File: src/rtl/random_share_arbiter.sv
// Shares one random-word generator among several consumers: owns its reset, seed and
// clock-enable, discards a warm-up run after each reseed, then serves requesters round-robin.
module random_share_arbiter #(
    parameter int          Width       = 8,
    parameter int          Requesters  = 4,
    parameter int          WarmUp      = 16,
    parameter int unsigned DefaultSeed = 32'h5A
) (
    input  logic                  clk,
    input  logic                  rst,
    input  logic                  seed_load,
    input  logic [Width-1:0]      seed,
    input  logic [Requesters-1:0] req,
    output logic [Requesters-1:0] grant,
    output logic                  valid,
    output logic [Width-1:0]      data,
    output logic                  busy,
    output logic                  gen_rst,
    output logic [Width-1:0]      gen_seed,
    output logic                  gen_ce,
    input  logic [Width-1:0]      gen_random
);

    localparam int PW = $clog2(Requesters);
    localparam int CW = $clog2(WarmUp + 1);

    typedef enum logic [2:0] {
        S_SEED,
        S_WARMUP,
        S_READY,
        S_STEP,
        S_DELIVER
    } state_t;

    state_t          state_reg, state_next;
    logic [CW-1:0]   cnt_reg, cnt_next;
    logic [PW-1:0]   ptr_reg, ptr_next;
    logic [PW-1:0]   winner_reg, winner_next;
    logic [Width-1:0] seed_reg, seed_next;

    logic            any_found;
    logic [PW-1:0]   pick;

    // Round-robin search: first set request at or after ptr, wrapping modulo Requesters.
    always_comb begin
        int idx;
        any_found = 1'b0;
        pick      = ptr_reg;
        idx       = 0;
        for (int i = 0; i < Requesters; i++) begin
            idx = int'(ptr_reg) + i;
            if (idx >= Requesters) begin
                idx = idx - Requesters;
            end
            if (!any_found && req[idx]) begin
                any_found = 1'b1;
                pick      = PW'(idx);
            end
        end
    end

    always_comb begin
        state_next  = state_reg;
        cnt_next    = cnt_reg;
        ptr_next    = ptr_reg;
        winner_next = winner_reg;
        seed_next   = seed_reg;
        case (state_reg)
            S_SEED: begin
                state_next = S_WARMUP;
                cnt_next   = CW'(WarmUp);
            end
            S_WARMUP: begin
                cnt_next = cnt_reg - CW'(1);
                if (cnt_reg == CW'(1)) begin
                    state_next = S_READY;
                end
            end
            S_READY: begin
                if (any_found) begin
                    winner_next = pick;
                    state_next  = S_STEP;
                end
            end
            S_STEP: begin
                state_next = S_DELIVER;
            end
            S_DELIVER: begin
                ptr_next   = (winner_reg == PW'(Requesters - 1)) ? '0 : winner_reg + PW'(1);
                state_next = S_READY;
            end
            default: begin
                state_next = S_SEED;
            end
        endcase
        // A reseed overrides everything; the pointer keeps its place so fairness survives.
        if (seed_load) begin
            state_next = S_SEED;
            seed_next  = seed;
            ptr_next   = ptr_reg;
        end
    end

    always_ff @(posedge clk or posedge rst) begin
        if (rst) begin
            state_reg  <= S_SEED;
            cnt_reg    <= CW'(WarmUp);
            ptr_reg    <= '0;
            winner_reg <= '0;
            seed_reg   <= Width'(DefaultSeed);
        end else begin
            state_reg  <= state_next;
            cnt_reg    <= cnt_next;
            ptr_reg    <= ptr_next;
            winner_reg <= winner_next;
            seed_reg   <= seed_next;
        end
    end

    assign gen_rst  = (state_reg == S_SEED);
    assign busy     = (state_reg == S_SEED) || (state_reg == S_WARMUP);
    assign gen_ce   = (state_reg == S_WARMUP) || (state_reg == S_STEP);
    assign valid    = (state_reg == S_DELIVER);
    assign gen_seed = seed_reg;
    assign data     = valid ? gen_random : '0;

    generate
        for (genvar gi = 0; gi < Requesters; gi++) begin : g_grant
            assign grant[gi] = valid && (winner_reg == PW'(gi));
        end
    endgenerate

endmodule

File: config.mk
export PLATFORM = ihp-sg13g2
export DESIGN_NAME = random_share_arbiter
export DESIGN_NICKNAME = d
export VERILOG_FILES = /design/src/rtl/random_share_arbiter.sv
export SDC_FILE = /design/constraint.sdc
export NUM_CORES = 1
export LEC_CHECK = 0
export ABC_CLOCK_PERIOD_IN_PS = 830
export BUFFER_PORTS_ARGS = -buffer_cell sg13g2_buf_2
export CAP_MARGIN = 15
export CORE_UTILIZATION = 50
export CTS_BUF_LIST = sg13g2_buf_8 sg13g2_buf_16
export DETAILED_ROUTE_END_ITERATION = 6
export GPL_TIMING_DRIVEN = 0
export MAX_ROUTING_LAYER = Metal4
export PLACE_DENSITY_LB_ADDON = 0.15
export SLEW_MARGIN = 20
export SYNTH_ARGS = -nofsm -noshare
export SYNTH_HDL_FRONTEND = slang
export SYNTH_SLANG_ARGS = --single-unit
File: constraint.sdc
create_clock -name clk -period 0.83 [get_ports clk]
set_input_delay 0.1245 -clock clk [delete_from_list [all_inputs] [get_ports clk]]
set_output_delay 0.1245 -clock clk [all_outputs]
set_load 0.1 [all_outputs]
File: ihp-sg13g2_excerpts/config.mk
# From ihp-sg13g2/config.mk (excerpt)
# A value set with ?= is a default, which the design's own settings replace.
export DONT_USE_CELLS += \
sg13g2_lgcp_1 \
sg13g2_sighold \
sg13g2_slgcp_1 \
sg13g2_dfrbp_2
export IO_PLACER_V ?= Metal2
export IO_PLACER_H ?= Metal3
export MIN_ROUTING_LAYER    ?= Metal2
export MAX_ROUTING_LAYER    ?= Metal5
File: ihp-sg13g2_excerpts/tech.lef
# From ihp-sg13g2/lef/sg13g2_tech.lef (excerpt)
LAYER Metal1
  TYPE ROUTING ;
  DIRECTION HORIZONTAL ;
  PITCH 0.42 ;
  WIDTH 0.16 ;
END Metal1
LAYER Metal2
  TYPE ROUTING ;
  DIRECTION VERTICAL ;
  PITCH 0.48 ;
  WIDTH 0.20 ;
END Metal2
LAYER Metal3
  TYPE ROUTING ;
  DIRECTION HORIZONTAL ;
  PITCH 0.42 ;
  WIDTH 0.20 ;
END Metal3
LAYER Metal4
  TYPE ROUTING ;
  DIRECTION VERTICAL ;
  PITCH 0.48 ;
  WIDTH 0.20 ;
END Metal4
LAYER Metal5
  TYPE ROUTING ;
  DIRECTION HORIZONTAL ;
  PITCH 0.42 ;
  WIDTH 0.20 ;
END Metal5
# From ihp-sg13g2/lef/sg13g2_stdcell.lef (excerpt)
SITE CoreSite
  CLASS CORE ;
  SIZE 0.48 BY 3.78 ;
END CoreSite
File: ihp-sg13g2_excerpts/setRC.tcl
# From ihp-sg13g2/setRC.tcl (excerpt)
# kohm/um and pF/um, for estimates until the routed wires are extracted.
set_layer_rc -layer Metal2 -resistance 2.53519E-03 -capacitance 1.69121E-04
set_layer_rc -layer Metal3 -resistance 1.54329E-03 -capacitance 1.82832E-04
set_layer_rc -layer Metal4 -resistance 6.31424E-04 -capacitance 1.66454E-04
set_layer_rc -layer Metal5 -resistance 6.84051E-04 -capacitance 8.57431E-05
set_wire_rc -signal -resistance 2.07259E-03 -capacitance 1.73072E-04
set_wire_rc -clock -resistance 2.48603E-03 -capacitance 1.44812E-04
File: ihp-sg13g2_excerpts/cells.lib
/* Parts of the Liberty data used for synthesis and timing (excerpt, values as in the source). It
   holds, for a selection of cell families, the type with the most instances after synthesis of the
   first run. It also covers part of the worst setup path after layout of the first run. Delay
   tables are given for some arcs of that path. Other cells, attributes and tables are omitted. */
/* ihp-sg13g2/lib/sg13g2_stdcell_typ_1p20V_25C.lib */
library (sg13g2_stdcell_typ_1p20V_25C) {
  delay_model : table_lookup;
  capacitive_load_unit (1,pf);
  leakage_power_unit : "1pW";
  time_unit : "1ns";
  voltage_unit : "1V";
  nom_temperature : 25;
  nom_voltage : 1.2;
  operating_conditions (sg13g2_stdcell_typ_1p20V_25C) {
    process : 1;
    temperature : 25;
    voltage : 1.2;
  }
  lu_table_template (TIMING_DELAY_7x7ds1) {
    variable_1 : input_net_transition;
    variable_2 : total_output_net_capacitance;
  }
  cell (sg13g2_and2_1) {
    area : 9.072;
    cell_leakage_power : 137.61;
    pin (X) {
      direction : "output";
      function : "(A*B)";
      max_capacitance : 0.3;
    }
    pin (A) {
      direction : "input";
      capacitance : 0.00254256;
    }
    pin (B) {
      direction : "input";
      capacitance : 0.00253612;
    }
  }
  cell (sg13g2_and3_2) {
    area : 12.7008;
    pin (X) {
      direction : "output";
      function : "(A*B*C)";
      max_capacitance : 0.6;
      timing () {
        related_pin : "C";
        timing_sense : positive_unate;
        timing_type : combinational;
        cell_rise (TIMING_DELAY_7x7ds1) {
          index_1 ("0.0186, 0.0966, 0.174, 0.3294, 0.6408, 1.263, 2.5074");
          index_2 ("0.001, 0.0468, 0.078, 0.1296, 0.216, 0.36, 0.6");
          values ( \
            "0.125011, 0.213921, 0.259106, 0.331764, 0.452431, 0.652379, 0.985949", \
            "0.155033, 0.24422, 0.289768, 0.362592, 0.483089, 0.683346, 1.01735", \
            "0.177916, 0.268346, 0.313975, 0.386821, 0.507461, 0.707623, 1.04194", \
            "0.214039, 0.307874, 0.353932, 0.426961, 0.547623, 0.747927, 1.08125", \
            "0.269278, 0.368721, 0.416187, 0.488563, 0.609242, 0.809538, 1.14272", \
            "0.345158, 0.458917, 0.507058, 0.581662, 0.701029, 0.901316, 1.23455", \
            "0.446099, 0.582405, 0.6359, 0.712721, 0.834024, 1.0353, 1.36764" \
          );
        }
      }
    }
    pin (A) {
      direction : "input";
      capacitance : 0.00255446;
    }
    pin (B) {
      direction : "input";
      capacitance : 0.00252396;
    }
    pin (C) {
      direction : "input";
      capacitance : 0.00252784;
    }
  }
  cell (sg13g2_dfrbpq_1) {
    area : 48.9888;
    cell_leakage_power : 510.516;
    pin (Q) {
      direction : "output";
      function : "IQ";
      max_capacitance : 0.3;
    }
    pin (CLK) {
      direction : "input";
      capacitance : 0.00276968;
    }
    pin (D) {
      direction : "input";
      capacitance : 0.00141962;
    }
    pin (RESET_B) {
      direction : "input";
      capacitance : 0.00508666;
    }
    ff (IQ,IQN) {
      clear : "RESET_B'";
      clocked_on : "CLK";
      next_state : "D";
    }
  }
  cell (sg13g2_inv_4) {
    area : 10.8864;
    pin (Y) {
      direction : "output";
      function : "!(A)";
      max_capacitance : 1.2;
      timing () {
        related_pin : "A";
        timing_sense : negative_unate;
        timing_type : combinational;
        cell_rise (TIMING_DELAY_7x7ds1) {
          index_1 ("0.0186, 0.0966, 0.174, 0.3294, 0.6408, 1.263, 2.5074");
          index_2 ("0.001, 0.0936, 0.156, 0.2592, 0.432, 0.72, 1.2");
          values ( \
            "0.01671, 0.0844096, 0.127816, 0.19952, 0.319393, 0.519524, 0.852236", \
            "0.031066, 0.126824, 0.17191, 0.243966, 0.363921, 0.563875, 0.897199", \
            "0.0379709, 0.16034, 0.210845, 0.285806, 0.406411, 0.6062, 0.939507", \
            "0.0459545, 0.212193, 0.275806, 0.363018, 0.491678, 0.694287, 1.02737", \
            "0.0547583, 0.287164, 0.373185, 0.487323, 0.642389, 0.864387, 1.20605", \
            "0.0626853, 0.384039, 0.507319, 0.662527, 0.868879, 1.14411, 1.53181", \
            "0.0663318, 0.503964, 0.678712, 0.903827, 1.19042, 1.56368, 2.05668" \
          );
        }
      }
    }
    pin (A) {
      direction : "input";
      capacitance : 0.0112211;
    }
  }
  cell (sg13g2_o21ai_1) {
    area : 9.072;
    cell_leakage_power : 126.64;
    pin (Y) {
      direction : "output";
      function : "!((A1+A2)*B1)";
      max_capacitance : 0.3;
    }
    pin (A1) {
      direction : "input";
      capacitance : 0.00337155;
    }
    pin (A2) {
      direction : "input";
      capacitance : 0.0033406;
    }
    pin (B1) {
      direction : "input";
      capacitance : 0.00320963;
    }
  }
}
# Use of the excerpt's cells after synthesis of the first run
[synth_cell_usage]
columns = ["cell_type", "n", "total_area_um2"]
rows = [
  ["dfrbpq_1", 20, 979.8],
  ["and2_1", 10, 90.7],
  ["o21ai_1", 10, 90.7],
  ["inv_4", 2, 21.8],
  ["types not in the excerpt (24)", 78, 825.6],
  ["total", 120, 2008.5],
]

# Slew, load and delay along the final worst setup path of the first run
# Extracted parasitics: loads include the wires, and delays are computed at the effective capacitance, not at the whole load.
[layout_path_start]
kind = "register -> output"
launch_clock_arrival_ns = 0.1449
[layout_path_arcs]
columns = ["cell_type", "arc", "edge_in_out", "input_wire_delay_ns", "input_transition_ns", "fanout", "load_pF", "cell_delay_ns"]
rows = [
  ["dfrbpq_2", "CLK->Q", "rise->fall", 0.0000, 0.0282, 2, 0.0204, 0.1977],
  ["nor2_2", "A->Y", "fall->rise", 0.0002, 0.0438, 2, 0.0091, 0.0719],
  ["buf_2", "A->X", "rise->rise", 0.0001, 0.0574, 1, 0.0095, 0.0877],
  ["nand2_2", "B->Y", "rise->fall", 0.0001, 0.0319, 2, 0.0188, 0.0769],
  ["inv_4", "A->Y", "fall->rise", 0.0003, 0.0818, 2, 0.0217, 0.0485],
  ["buf_16", "A->X", "rise->rise", 0.0002, 0.0389, 3, 0.0290, 0.0713],
  ["buf_16", "A->X", "rise->rise", 0.0004, 0.0219, 8, 0.0415, 0.0654],
  ["and3_2", "C->X", "rise->rise", 0.0005, 0.0240, 1, 0.0217, 0.1671],
  ["buf_16", "A->X", "rise->rise", 0.0003, 0.0705, 1, 0.1061, 0.1006],
]
[layout_path_end]
t_arrival_ns = 1.0370
required_ns = 0.7055
slack_ns = -0.3315

==> results.toml, run 1 <==
[run_status]
outcome = "finished, violations left"
violations = "negative setup slack"

[routing]
wire_per_inst_um = 35.20
ant_nets = 0
drt-pass1-iter-count = 7
wirelength_mm = 7.321
vias = 1358
via_per_inst = 6.529
drc = 0
drt_iter0_drc = 164

[place]
dpl.hpwl_mm = 3.553
gp_congestion = 0.6442
portBuffers = 45
placed_cell_area_um2 = 2531

[sta]
fanout_violations = 0
slew-limit-headroom_pct = 89.43
fin_crit_ns = 1.161
setup_viol = 27
fin_skew_ns = 0.002564
setup_ws_ns = -0.3315
fmaxAchievable_mhz = 861.0
slew_violations = 0
rsz0062_at_grt = "true"
finalCritPeriodShare_pct = 139.9
worst_pin_slew_ns = 0.2651
finalHoldViolCount = 0

[synth]
avgSynthCellArea_um2 = 16.74
seq_area_frac_synth_pct = 48.78
synthesis.nets = 143
synth_cell_types = 28
yosysWarningCount = 1
synthCells = 120
synth_area_um2 = 2009
yosys_register_bits = 20

[finish]
num_antenna_cells = 0
multi_input_area_um2 = 952.6
fin_nets = 232
ff_latch_area_um2 = 985.2
fill_cells = 76
final_cell_mix = "37 x buf_2, 23 x buf_8, 21 x buf_1"
final_common_cell = "buf_2"
syn2layout_area_growth_pct = 76.60
largest_reg_flops = 8
drive_gt1_share_pct = 53.37
design_area_um2 = 3547

[clocking]
clockRootBuffer = "buf_8"
numCtsBuffers = 5
htree_levels = 2
clk_path_buf_depth = 2
cts_tree = "done"
insertion_delay_ns = 0.15
ctsHoldBuffers = 0
clk_pin_slew_ns = 0.03
cts.sinks = 20

[power]
swShare_pct = 27.75
ir_drop_mv = 6.443
p_sw_w = 0.0008662
powerDensity_nw_per_um2 = 880.1
leakagePower_nw = 71.51
power_frac_comb_pct = 23.7
total_power_w = 0.003122
internal_power_w = 0.002256
clock_power_share_pct = 23.8
power_frac_seq_pct = 52.5

[global_routing]
grt_use_total_pct = 12.23
grt_pass1_vias = 1248
antenna_found_initial = 0
gr-total-overflow = 0
grt_max_degree = 9
grt_first_pass_wirelength_mm = 8.971

[floorplan]
tap_cells = 0
rows = 16
core_area_um2 = 3803
die-area_um2 = 9679
io_pins = 47
die_y_um = 98.38
initial_core_util_pct = 52.81
dieWidth_um = 98.38

[critical_path]
crit_path_end_kind = "primary output"
cp_slowest_stage_delay_ns = 0.20
r2r_end = "state_reg[1]$_DFFE_PP0P_"
cp.arrival_ns = 1.04
crit_path_frequent_cell = "buf_16"
critical_path.endpoint = "grant[3]"
reg2regPathDepth = 11
r2r_slack_ns = -0.26
cp.required_ns = 0.71
cp_max_fo = 8
start_kind = "flip-flop"
r2r_start = "state_reg[1]$_DFFE_PP0P_"
crit_slowest_cell = "dfrbpq_2"
path_cells = "nor2_2 -> buf_2 -> nand2_2 -> inv_4 -> buf_16 -> buf_16 -> and3_2 -> buf_16"
critical_path.startpoint = "state_reg[1]$_DFFE_PP0P_"
path_class = "reg2out"

[run]
cap_violations = 0

[min_path]
min_path_type = "in2reg"
## worst min-delay path by stage
stage	cells after the start	endpoint	start	slack, ns
2_1_floorplan	1	gen_seed[4]$_DFFE_PP1P_	seed[4]	0.20
3_3_place_gp	2	gen_seed[3]$_DFFE_PP1P_	seed[3]	0.26
3_5_place_dp	2	gen_seed[1]$_DFFE_PP1P_	seed[1]	0.26
4_1_cts	2	gen_seed[1]$_DFFE_PP1P_	seed[1]	0.11
5_1_grt	2	gen_seed[4]$_DFFE_PP1P_	seed[4]	0.12
6_report	2	gen_seed[4]$_DFFE_PP1P_	seed[4]	0.11
## power groups by stage
stage          Clock [W]  Sequential [W]  Combinational (W)
5_1_grt         0.000765         0.00165           0.000777
4_1_cts         0.000710         0.00161           0.000604
2_1_floorplan          0         0.00166           0.000330
3_5_place_dp           0         0.00162           0.000519
6_report        0.000742         0.00164           0.000740
3_3_place_gp           0         0.00161           0.000494
## through the flow
stage	setup slack [ns]	cells	hold slack (ns)	setup TNS [ns]	utilization, %
global route	-0.3629	208	0.1192	-6.369	93.27
finish	-0.3315	208	0.1129	-5.551	93.27
floorplan	-0.1620	120	0.2010	-0.9732	-
global placement	-0.1926	165	0.2599	-2.049	65.41
CTS	-0.2460	198	0.1094	-2.877	84.88
detailed placement	-0.3781	171	0.2632	-3.651	66.56
## cells by family after synthesis
group	after synthesis	synth area share, %
AND/OR/NAND/NOR	52	26.02
AO/OA/AOI/OAI	23	11.20
flip-flops	20	48.78
buffers and inverters	18	7.859
multiplexers	6	5.420
XOR/XNOR	1	0.7227
## final cells by class
class	count	area share [%]
Buffer	4	3.069
Clock buffer	5	3.325
Clock inverter	1	0.1535
Inverter	14	3.376
Multi-Input combinational cell	82	26.85
Sequential cell	20	27.77
Timing Repair Buffer	82	35.45
## metal layers
metal / routed length [um] / global-route usage (%) / vias up
Metal3: 2841 / 12.05 / 91
Metal5: 0 / - / -
Metal4: 566 / 0.3631 / 0
Metal2: 3913 / 24.33 / 673
Metal1: - / - / 594
## cells in the mapped netlist, drive strengths merged
master	count	area, um^2
buf	4	56.25
nor2	10	76.20
nor2b	3	27.22
inv	14	101.6
o21ai	10	90.72
mux2	6	108.9
nand2b	4	47.17
a221oi	1	14.52
nor4	3	65.32
dfrbpq	20	979.8
nand2	9	79.83
a21o	3	38.10
nand3	1	9.072
xor2	1	14.52
nor3	8	79.83
and2	10	90.72
a21oi	9	81.65
and3	3	38.10
or2	1	9.072
## timing repair
action / in CTS / in global routing
cloned: 0 / 0
setup buffers: 22 / 13
pin swaps: 6 / 11
resized for setup: 50 / 29
endpoints found under the setup margin: 19 / 27
## worst max-delay path: cells and delay by family (launching register included)
kind                   cells  cell delay [ns]
buffers and inverters      5             0.38
and+or+nand+nor            3             0.32
DFF                        1             0.20
(Power assumes the default switching activity.)
==> run 2, diff against run 1 <==
--- a/config.mk
+++ b/config.mk
@@ -8,6 +8,7 @@
 export ABC_CLOCK_PERIOD_IN_PS = 830
 export BUFFER_PORTS_ARGS = -buffer_cell sg13g2_buf_2
 export CAP_MARGIN = 15
+export CORE_MARGIN = 22
 export CORE_UTILIZATION = 50
 export CTS_BUF_LIST = sg13g2_buf_8 sg13g2_buf_16
 export DETAILED_ROUTE_END_ITERATION = 6
==> run 2 against run 1 <==
  * The run still ends with negative setup slack unresolved
  * Design area shrank 3.3%
  * Worst setup slack gained 0.15 ns
  * Combinational power shrank 9.5%
  * Core utilization fell by 3.1 points
  * Maximum frequency rose by 14%
  * Non-clock buffer count is 3 lower
  * First-iteration DRC count is 70% lower
  * Sequential power barely moved
  * Die area up 19%
  * Clock power is 3.9% lower
  * Wire length decreased by 20%
  * Sequential share of layout area is 0.94 points higher
==> results.toml, run 2 (synthesis results as in run 1) <==
[routing]
ant_nets = 0
drc = 0
via_per_inst = 5.712
vias = 1171
drt-pass1-iter-count = 4
wirelength_mm = 5.871
drt_iter0_drc = 50
wire_per_inst_um = 28.64

[critical_path]
cp.arrival_ns = 0.89
cp.required_ns = 0.71
path_cells = "nor2_2 -> nand2_2 -> inv_4 -> buf_16 -> buf_16 -> and2_2 -> buf_8"
crit_path_frequent_cell = "buf_16"
cp_slowest_stage_delay_ns = 0.19
cp_max_fo = 8
reg2regPathDepth = 6
crit_path_end_kind = "primary output"
crit_slowest_cell = "dfrbpq_2"
r2r_end = "winner_reg[1]$_DFFE_PP0P_"
r2r_start = "state_reg[0]$_DFFE_PP0P_"
path_class = "reg2out"
r2r_slack_ns = -0.16
start_kind = "flip-flop"

[run_status]
violations = "negative setup slack"
outcome = "finished, violations left"

[floorplan]
core_area_um2 = 3803
die-area_um2 = 11530
die_y_um = 107.4
initial_core_util_pct = 52.81
dieWidth_um = 107.4
tap_cells = 0
rows = 16
io_pins = 47

[sta]
fin_crit_ns = 1.016
finalSetupTns_ns = -3.414
fin_skew_ns = 0.002383
fmaxAchievable_mhz = 984.1
rsz0062_at_grt = "true"
fanout_violations = 0
worst_pin_slew_ns = 0.2467
finalHoldViolCount = 0
finalCritPeriodShare_pct = 122.4
slew_violations = 0
setup_ws_ns = -0.1861
slew-limit-headroom_pct = 90.16
setup_viol = 27

[min_path]
min-delay-start = "seed[3]"
min_path_type = "in2reg"
hold_depth = 2
min_to = "gen_seed[3]$_DFFE_PP1P_"

[finish]
final_cell_mix = "33 x buf_2, 22 x buf_8, 22 x buf_1"
multi_input_area_um2 = 936.2
fill_cells = 96
fin_cells = 205
num_antenna_cells = 0
fin_nets = 229
final_common_cell = "buf_2"
syn2layout_area_growth_pct = 70.82
ff_latch_area_um2 = 985.2
drive_gt1_share_pct = 49.76
largest_reg_flops = 8

[place]
dpl.hpwl_mm = 3.742
gp_congestion = 0.6721
dpl_worst_slack_ns = -0.3280
post-place-cells = 171
portBuffers = 45

[power]
ir_drop_mv = 5.322
leakagePower_nw = 73.63
powerDensity_nw_per_um2 = 876.2

[global_routing]
antenna_found_initial = 0
grt_max_degree = 9
grt_first_pass_wirelength_mm = 8.438
grt_pass1_vias = 1227
grt_use_total_pct = 9.763
gr-total-overflow = 0

[clocking]
ctsHoldBuffers = 0
numCtsBuffers = 5
insertion_delay_ns = 0.14
cts_tree = "done"
clk_path_buf_depth = 2
clk_pin_slew_ns = 0.03
htree_levels = 2
clockRootBuffer = "buf_8"
cts.sinks = 20

[run]
cap_violations = 0
run 2: where the power goes:
| part | total (W) | switching, W | internal [W] |
|---|---|---|---|
| combinational | 0.000670 | 0.000392 | 0.000278 |
| sequential | 0.00162 | 0.000125 | 0.00150 |
| clock | 0.000713 | 0.000265 | 0.000447 |
| total | 0.00301 | 0.000783 | 0.00222 |
run 2: area by class of cell:
type                    instances  area share (%)
plain buffers                   4           3.173
clock buffers                   5           3.437
clock inverters                 1          0.1586
inverters                      14           3.490
multi-input cells              82           27.29
flip-flops and latches         20           28.71
repair buffers                 79           33.74
run 2: through the flow:
stage / total power [W] / area, um^2 / util (%) / hold slack (ns)
2_1_floorplan: 0.001988 / 2079 / - / 0.2010
3_3_place_gp: 0.002109 / 2488 / 65.41 / 0.2608
3_5_place_dp: 0.002143 / 2531 / 66.56 / 0.2649
4_1_cts: 0.002908 / 3190 / 83.87 / 0.1133
5_1_grt: 0.003098 / 3431 / 90.22 / 0.1157
6_report: 0.003006 / 3431 / 90.22 / 0.1176
run 2: metal layers:
layer | global-route usage, % | wire length (um)
Metal4 | 0.2196 | 127
Metal3 | 9.457 | 2336
Metal5 | - | 0
Metal2 | 19.72 | 3406
run 2: how the worst max path moves through the flow:
stage,from,to,slack [ns],depth (start not counted)
floorplan,state_reg[1]$_DFFE_PP0P_,grant[0],-0.16,3
global placement,state_reg[0]$_DFFE_PP0P_,grant[3],-0.19,6
detailed placement,state_reg[0]$_DFFE_PP0P_,data[6],-0.33,7
CTS,state_reg[0]$_DFFE_PP0P_,data[6],-0.16,7
global route,state_reg[1]$_DFFE_PP0P_,data[1],-0.23,7
finish,state_reg[1]$_DFFE_PP0P_,data[1],-0.19,7
run 2: timing repair:
item / CTS / global route
setup buffers: 23 / 8
setup endpoints to repair: 19 / 27
gates resized for setup: 45 / 17
pin swaps: 8 / 10
run 2: worst max-delay path, delay by kind of cell (launching register included):
family | cells | cell delay, ns
simple gates | 3 | 0.26
buf+inv | 4 | 0.29
flops | 1 | 0.19
==> run 3, diff against run 2 <==
--- a/config.mk
+++ b/config.mk
@@ -8,8 +8,10 @@
 export ABC_CLOCK_PERIOD_IN_PS = 830
 export BUFFER_PORTS_ARGS = -buffer_cell sg13g2_buf_2
 export CAP_MARGIN = 15
+export CELL_PAD_IN_SITES_DETAIL_PLACEMENT = 2
+export CELL_PAD_IN_SITES_GLOBAL_PLACEMENT = 2
 export CORE_MARGIN = 22
-export CORE_UTILIZATION = 50
+export CORE_UTILIZATION = 31
 export CTS_BUF_LIST = sg13g2_buf_8 sg13g2_buf_16
 export DETAILED_ROUTE_END_ITERATION = 6
 export GPL_TIMING_DRIVEN = 0
==> run 3 against run 2 <==
  * First-iteration DRC count is 20% higher
  * Global-route usage is 2.1 points lower
  * The flow still finishes with violations (negative setup slack)
  * Sequential cell count stayed put
  * Combinational power is 4.6% lower
  * Highest routed layer unchanged
  * Clock power is 1% higher
  * Total power is 0.53% lower
==> results.toml, run 3 (synthesis results as in run 1) <==
[run_status]
outcome = "finished, violations left"
violations = "negative setup slack"

[sta]
finalCritPeriodShare_pct = 127.2
slew-limit-headroom_pct = 89.44
fin_skew_ns = 0.003663
slew_violations = 0
finalSetupTns_ns = -4.041
setup_viol = 25
fmaxAchievable_mhz = 947.2
fin_crit_ns = 1.056
worst_pin_slew_ns = 0.2649
setup_ws_ns = -0.2258
finalHoldViolCount = 0
fanout_violations = 0
rsz0062_at_grt = "true"

[finish]
largest_reg_flops = 8
drive_gt1_share_pct = 50.78
fill_cells = 396
design_area_um2 = 3304
final_common_cell = "buf_2"
num_antenna_cells = 0
final_cell_mix = "31 x buf_2, 24 x buf_8, 17 x dfrbpq_1"
syn2layout_area_growth_pct = 64.50
ff_latch_area_um2 = 985.2
fin_cells = 193
fin_nets = 217
final_util_pct = 51.92
multi_input_area_um2 = 927.2

[critical_path]
r2r_start = "state_reg[1]$_DFFE_PP0P_"
start_kind = "flip-flop"
cp_max_fo = 8
cp.required_ns = 0.71
path_class = "reg2out"
critical_path.startpoint = "state_reg[1]$_DFFE_PP0P_"
crit_path_end_kind = "primary output"
worst-path-buf-inv = 4
cp.arrival_ns = 0.93
crit_family = "buffers and inverters"
crit_slowest_cell = "dfrbpq_2"
path_cells = "nor2_2 -> nand2_2 -> inv_4 -> buf_16 -> buf_16 -> and2_2 -> buf_16"
crit_path_frequent_cell = "buf_16"
cp_slowest_stage_delay_ns = 0.19

[place]
portBuffers = 45
gp_congestion = 0.6580
post-place-cells = 171
dpl.hpwl_mm = 4.134
dpl_worst_slack_ns = -0.3613
placed_cell_area_um2 = 2531

[clocking]
ctsHoldBuffers = 0
clk_pin_slew_ns = 0.02
htree_levels = 2
cts.sinks = 20
clk_path_buf_depth = 2
clockRootBuffer = "buf_8"
numCtsBuffers = 5
cts_tree = "done"
insertion_delay_ns = 0.14

[routing]
ant_nets = 0
via_per_inst = 5.896
drt-pass1-iter-count = 4
wirelength_mm = 6.665
drc = 0
drt_iter0_drc = 60
wire_per_inst_um = 34.53
vias = 1138

[global_routing]
gr-total-overflow = 0
grt_max_degree = 9
gr-usage-metal4_pct = 0.1216
grt_use_total_pct = 7.692
grt_first_pass_wirelength_mm = 9.086
grt_pass1_vias = 1243
busiest_layer = "Metal2"
metal3_usage_pct = 7.531
antenna_found_initial = 0
grt_util_metal2_pct = 15.48

[run]
cap_violations = 0

[floorplan]
dieWidth_um = 124.5
rows = 21
die-area_um2 = 15500
core_area_um2 = 6363
io_pins = 47
initial_core_util_pct = 31.57
die_y_um = 124.5
tap_cells = 0

[power]
powerDensity_nw_per_um2 = 905.0
ir_drop_mv = 6.283
leakagePower_nw = 223.0

[min_path]
min_path_type = "in2reg"
min-delay-start = "seed[1]"
[run 3: cell types whose count changed in the layout (fill, tap and decap cells not counted)]
cell	before	now
a21oi_2	0	1
nor3_2	7	5
buf_4	3	1
a21oi_1	9	8
buf_16	8	7
buf_1	22	13
inv_8	3	2
inv_4	1	2
nor3_1	1	3
buf_2	33	31
buf_8	22	24
[run 3: final cells by class]
type	count	share of cell area, %
repair buffers	67	32.34
inverters	14	3.405
flip-flops and latches	20	29.82
clock inverters	1	0.1647
clock buffers	5	3.569
plain buffers	4	2.636
multi-input cells	82	28.06
[run 3: per-layer routing]
layer,vias up,routed length (um)
Metal5,-,0
Metal3,18,2433
Metal2,559,4081
Metal4,0,150
Metal1,561,-
[run 3: repair_timing]
item / CTS / global route
endpoints found under the hold margin: 0 / 0
resized for setup: 47 / 12
setup buffers: 10 / 7
pin swaps: 8 / 7
endpoints found under the setup margin: 23 / 25
cloned: 0 / 0
[run 3: path summary, 6_finish.rpt]
kind                                                  end  slack, ns  cells after the start
worst max register to register     cnt_reg[0]$_DFFE_PP0P_      -0.18                      8
worst max-delay path                              data[6]      -0.23                      7
min in group asynchronous       winner_reg[1]$_DFFE_PP0P_       0.38                      3
worst min-delay path              gen_seed[1]$_DFFE_PP1P_       0.12                      2
max in group asynchronous          cnt_reg[0]$_DFFE_PP0P_       0.12                      4
worst min register to register    gen_seed[6]$_DFFE_PP1P_       0.30                      2
[run 3: power by group]
group          switching [W]  internal, W  total [W]
combinational       0.000391     0.000248   0.000639
clock               0.000275     0.000448   0.000723
sequential          0.000131      0.00150    0.00163
total               0.000797      0.00219    0.00299
[run 3: worst register-to-register path: stages (launching register included)]
cell	delay [ns]
dfrbpq_2	0.19
buf_1	0.08
buf_8	0.08
inv_4	0.04
nand2_2	0.08
buf_8	0.09
inv_8	0.03
nand2_2	0.10
o21ai_1	0.17
[run 3: through the flow]
step / total power [W] / hold WS (ns)
2_1_floorplan: 0.001988 / 0.2010
3_3_place_gp: 0.002121 / 0.2619
3_5_place_dp: 0.002150 / 0.2753
4_1_cts: 0.002913 / 0.1144
5_1_grt: 0.003106 / 0.1152
6_report: 0.002990 / 0.1192
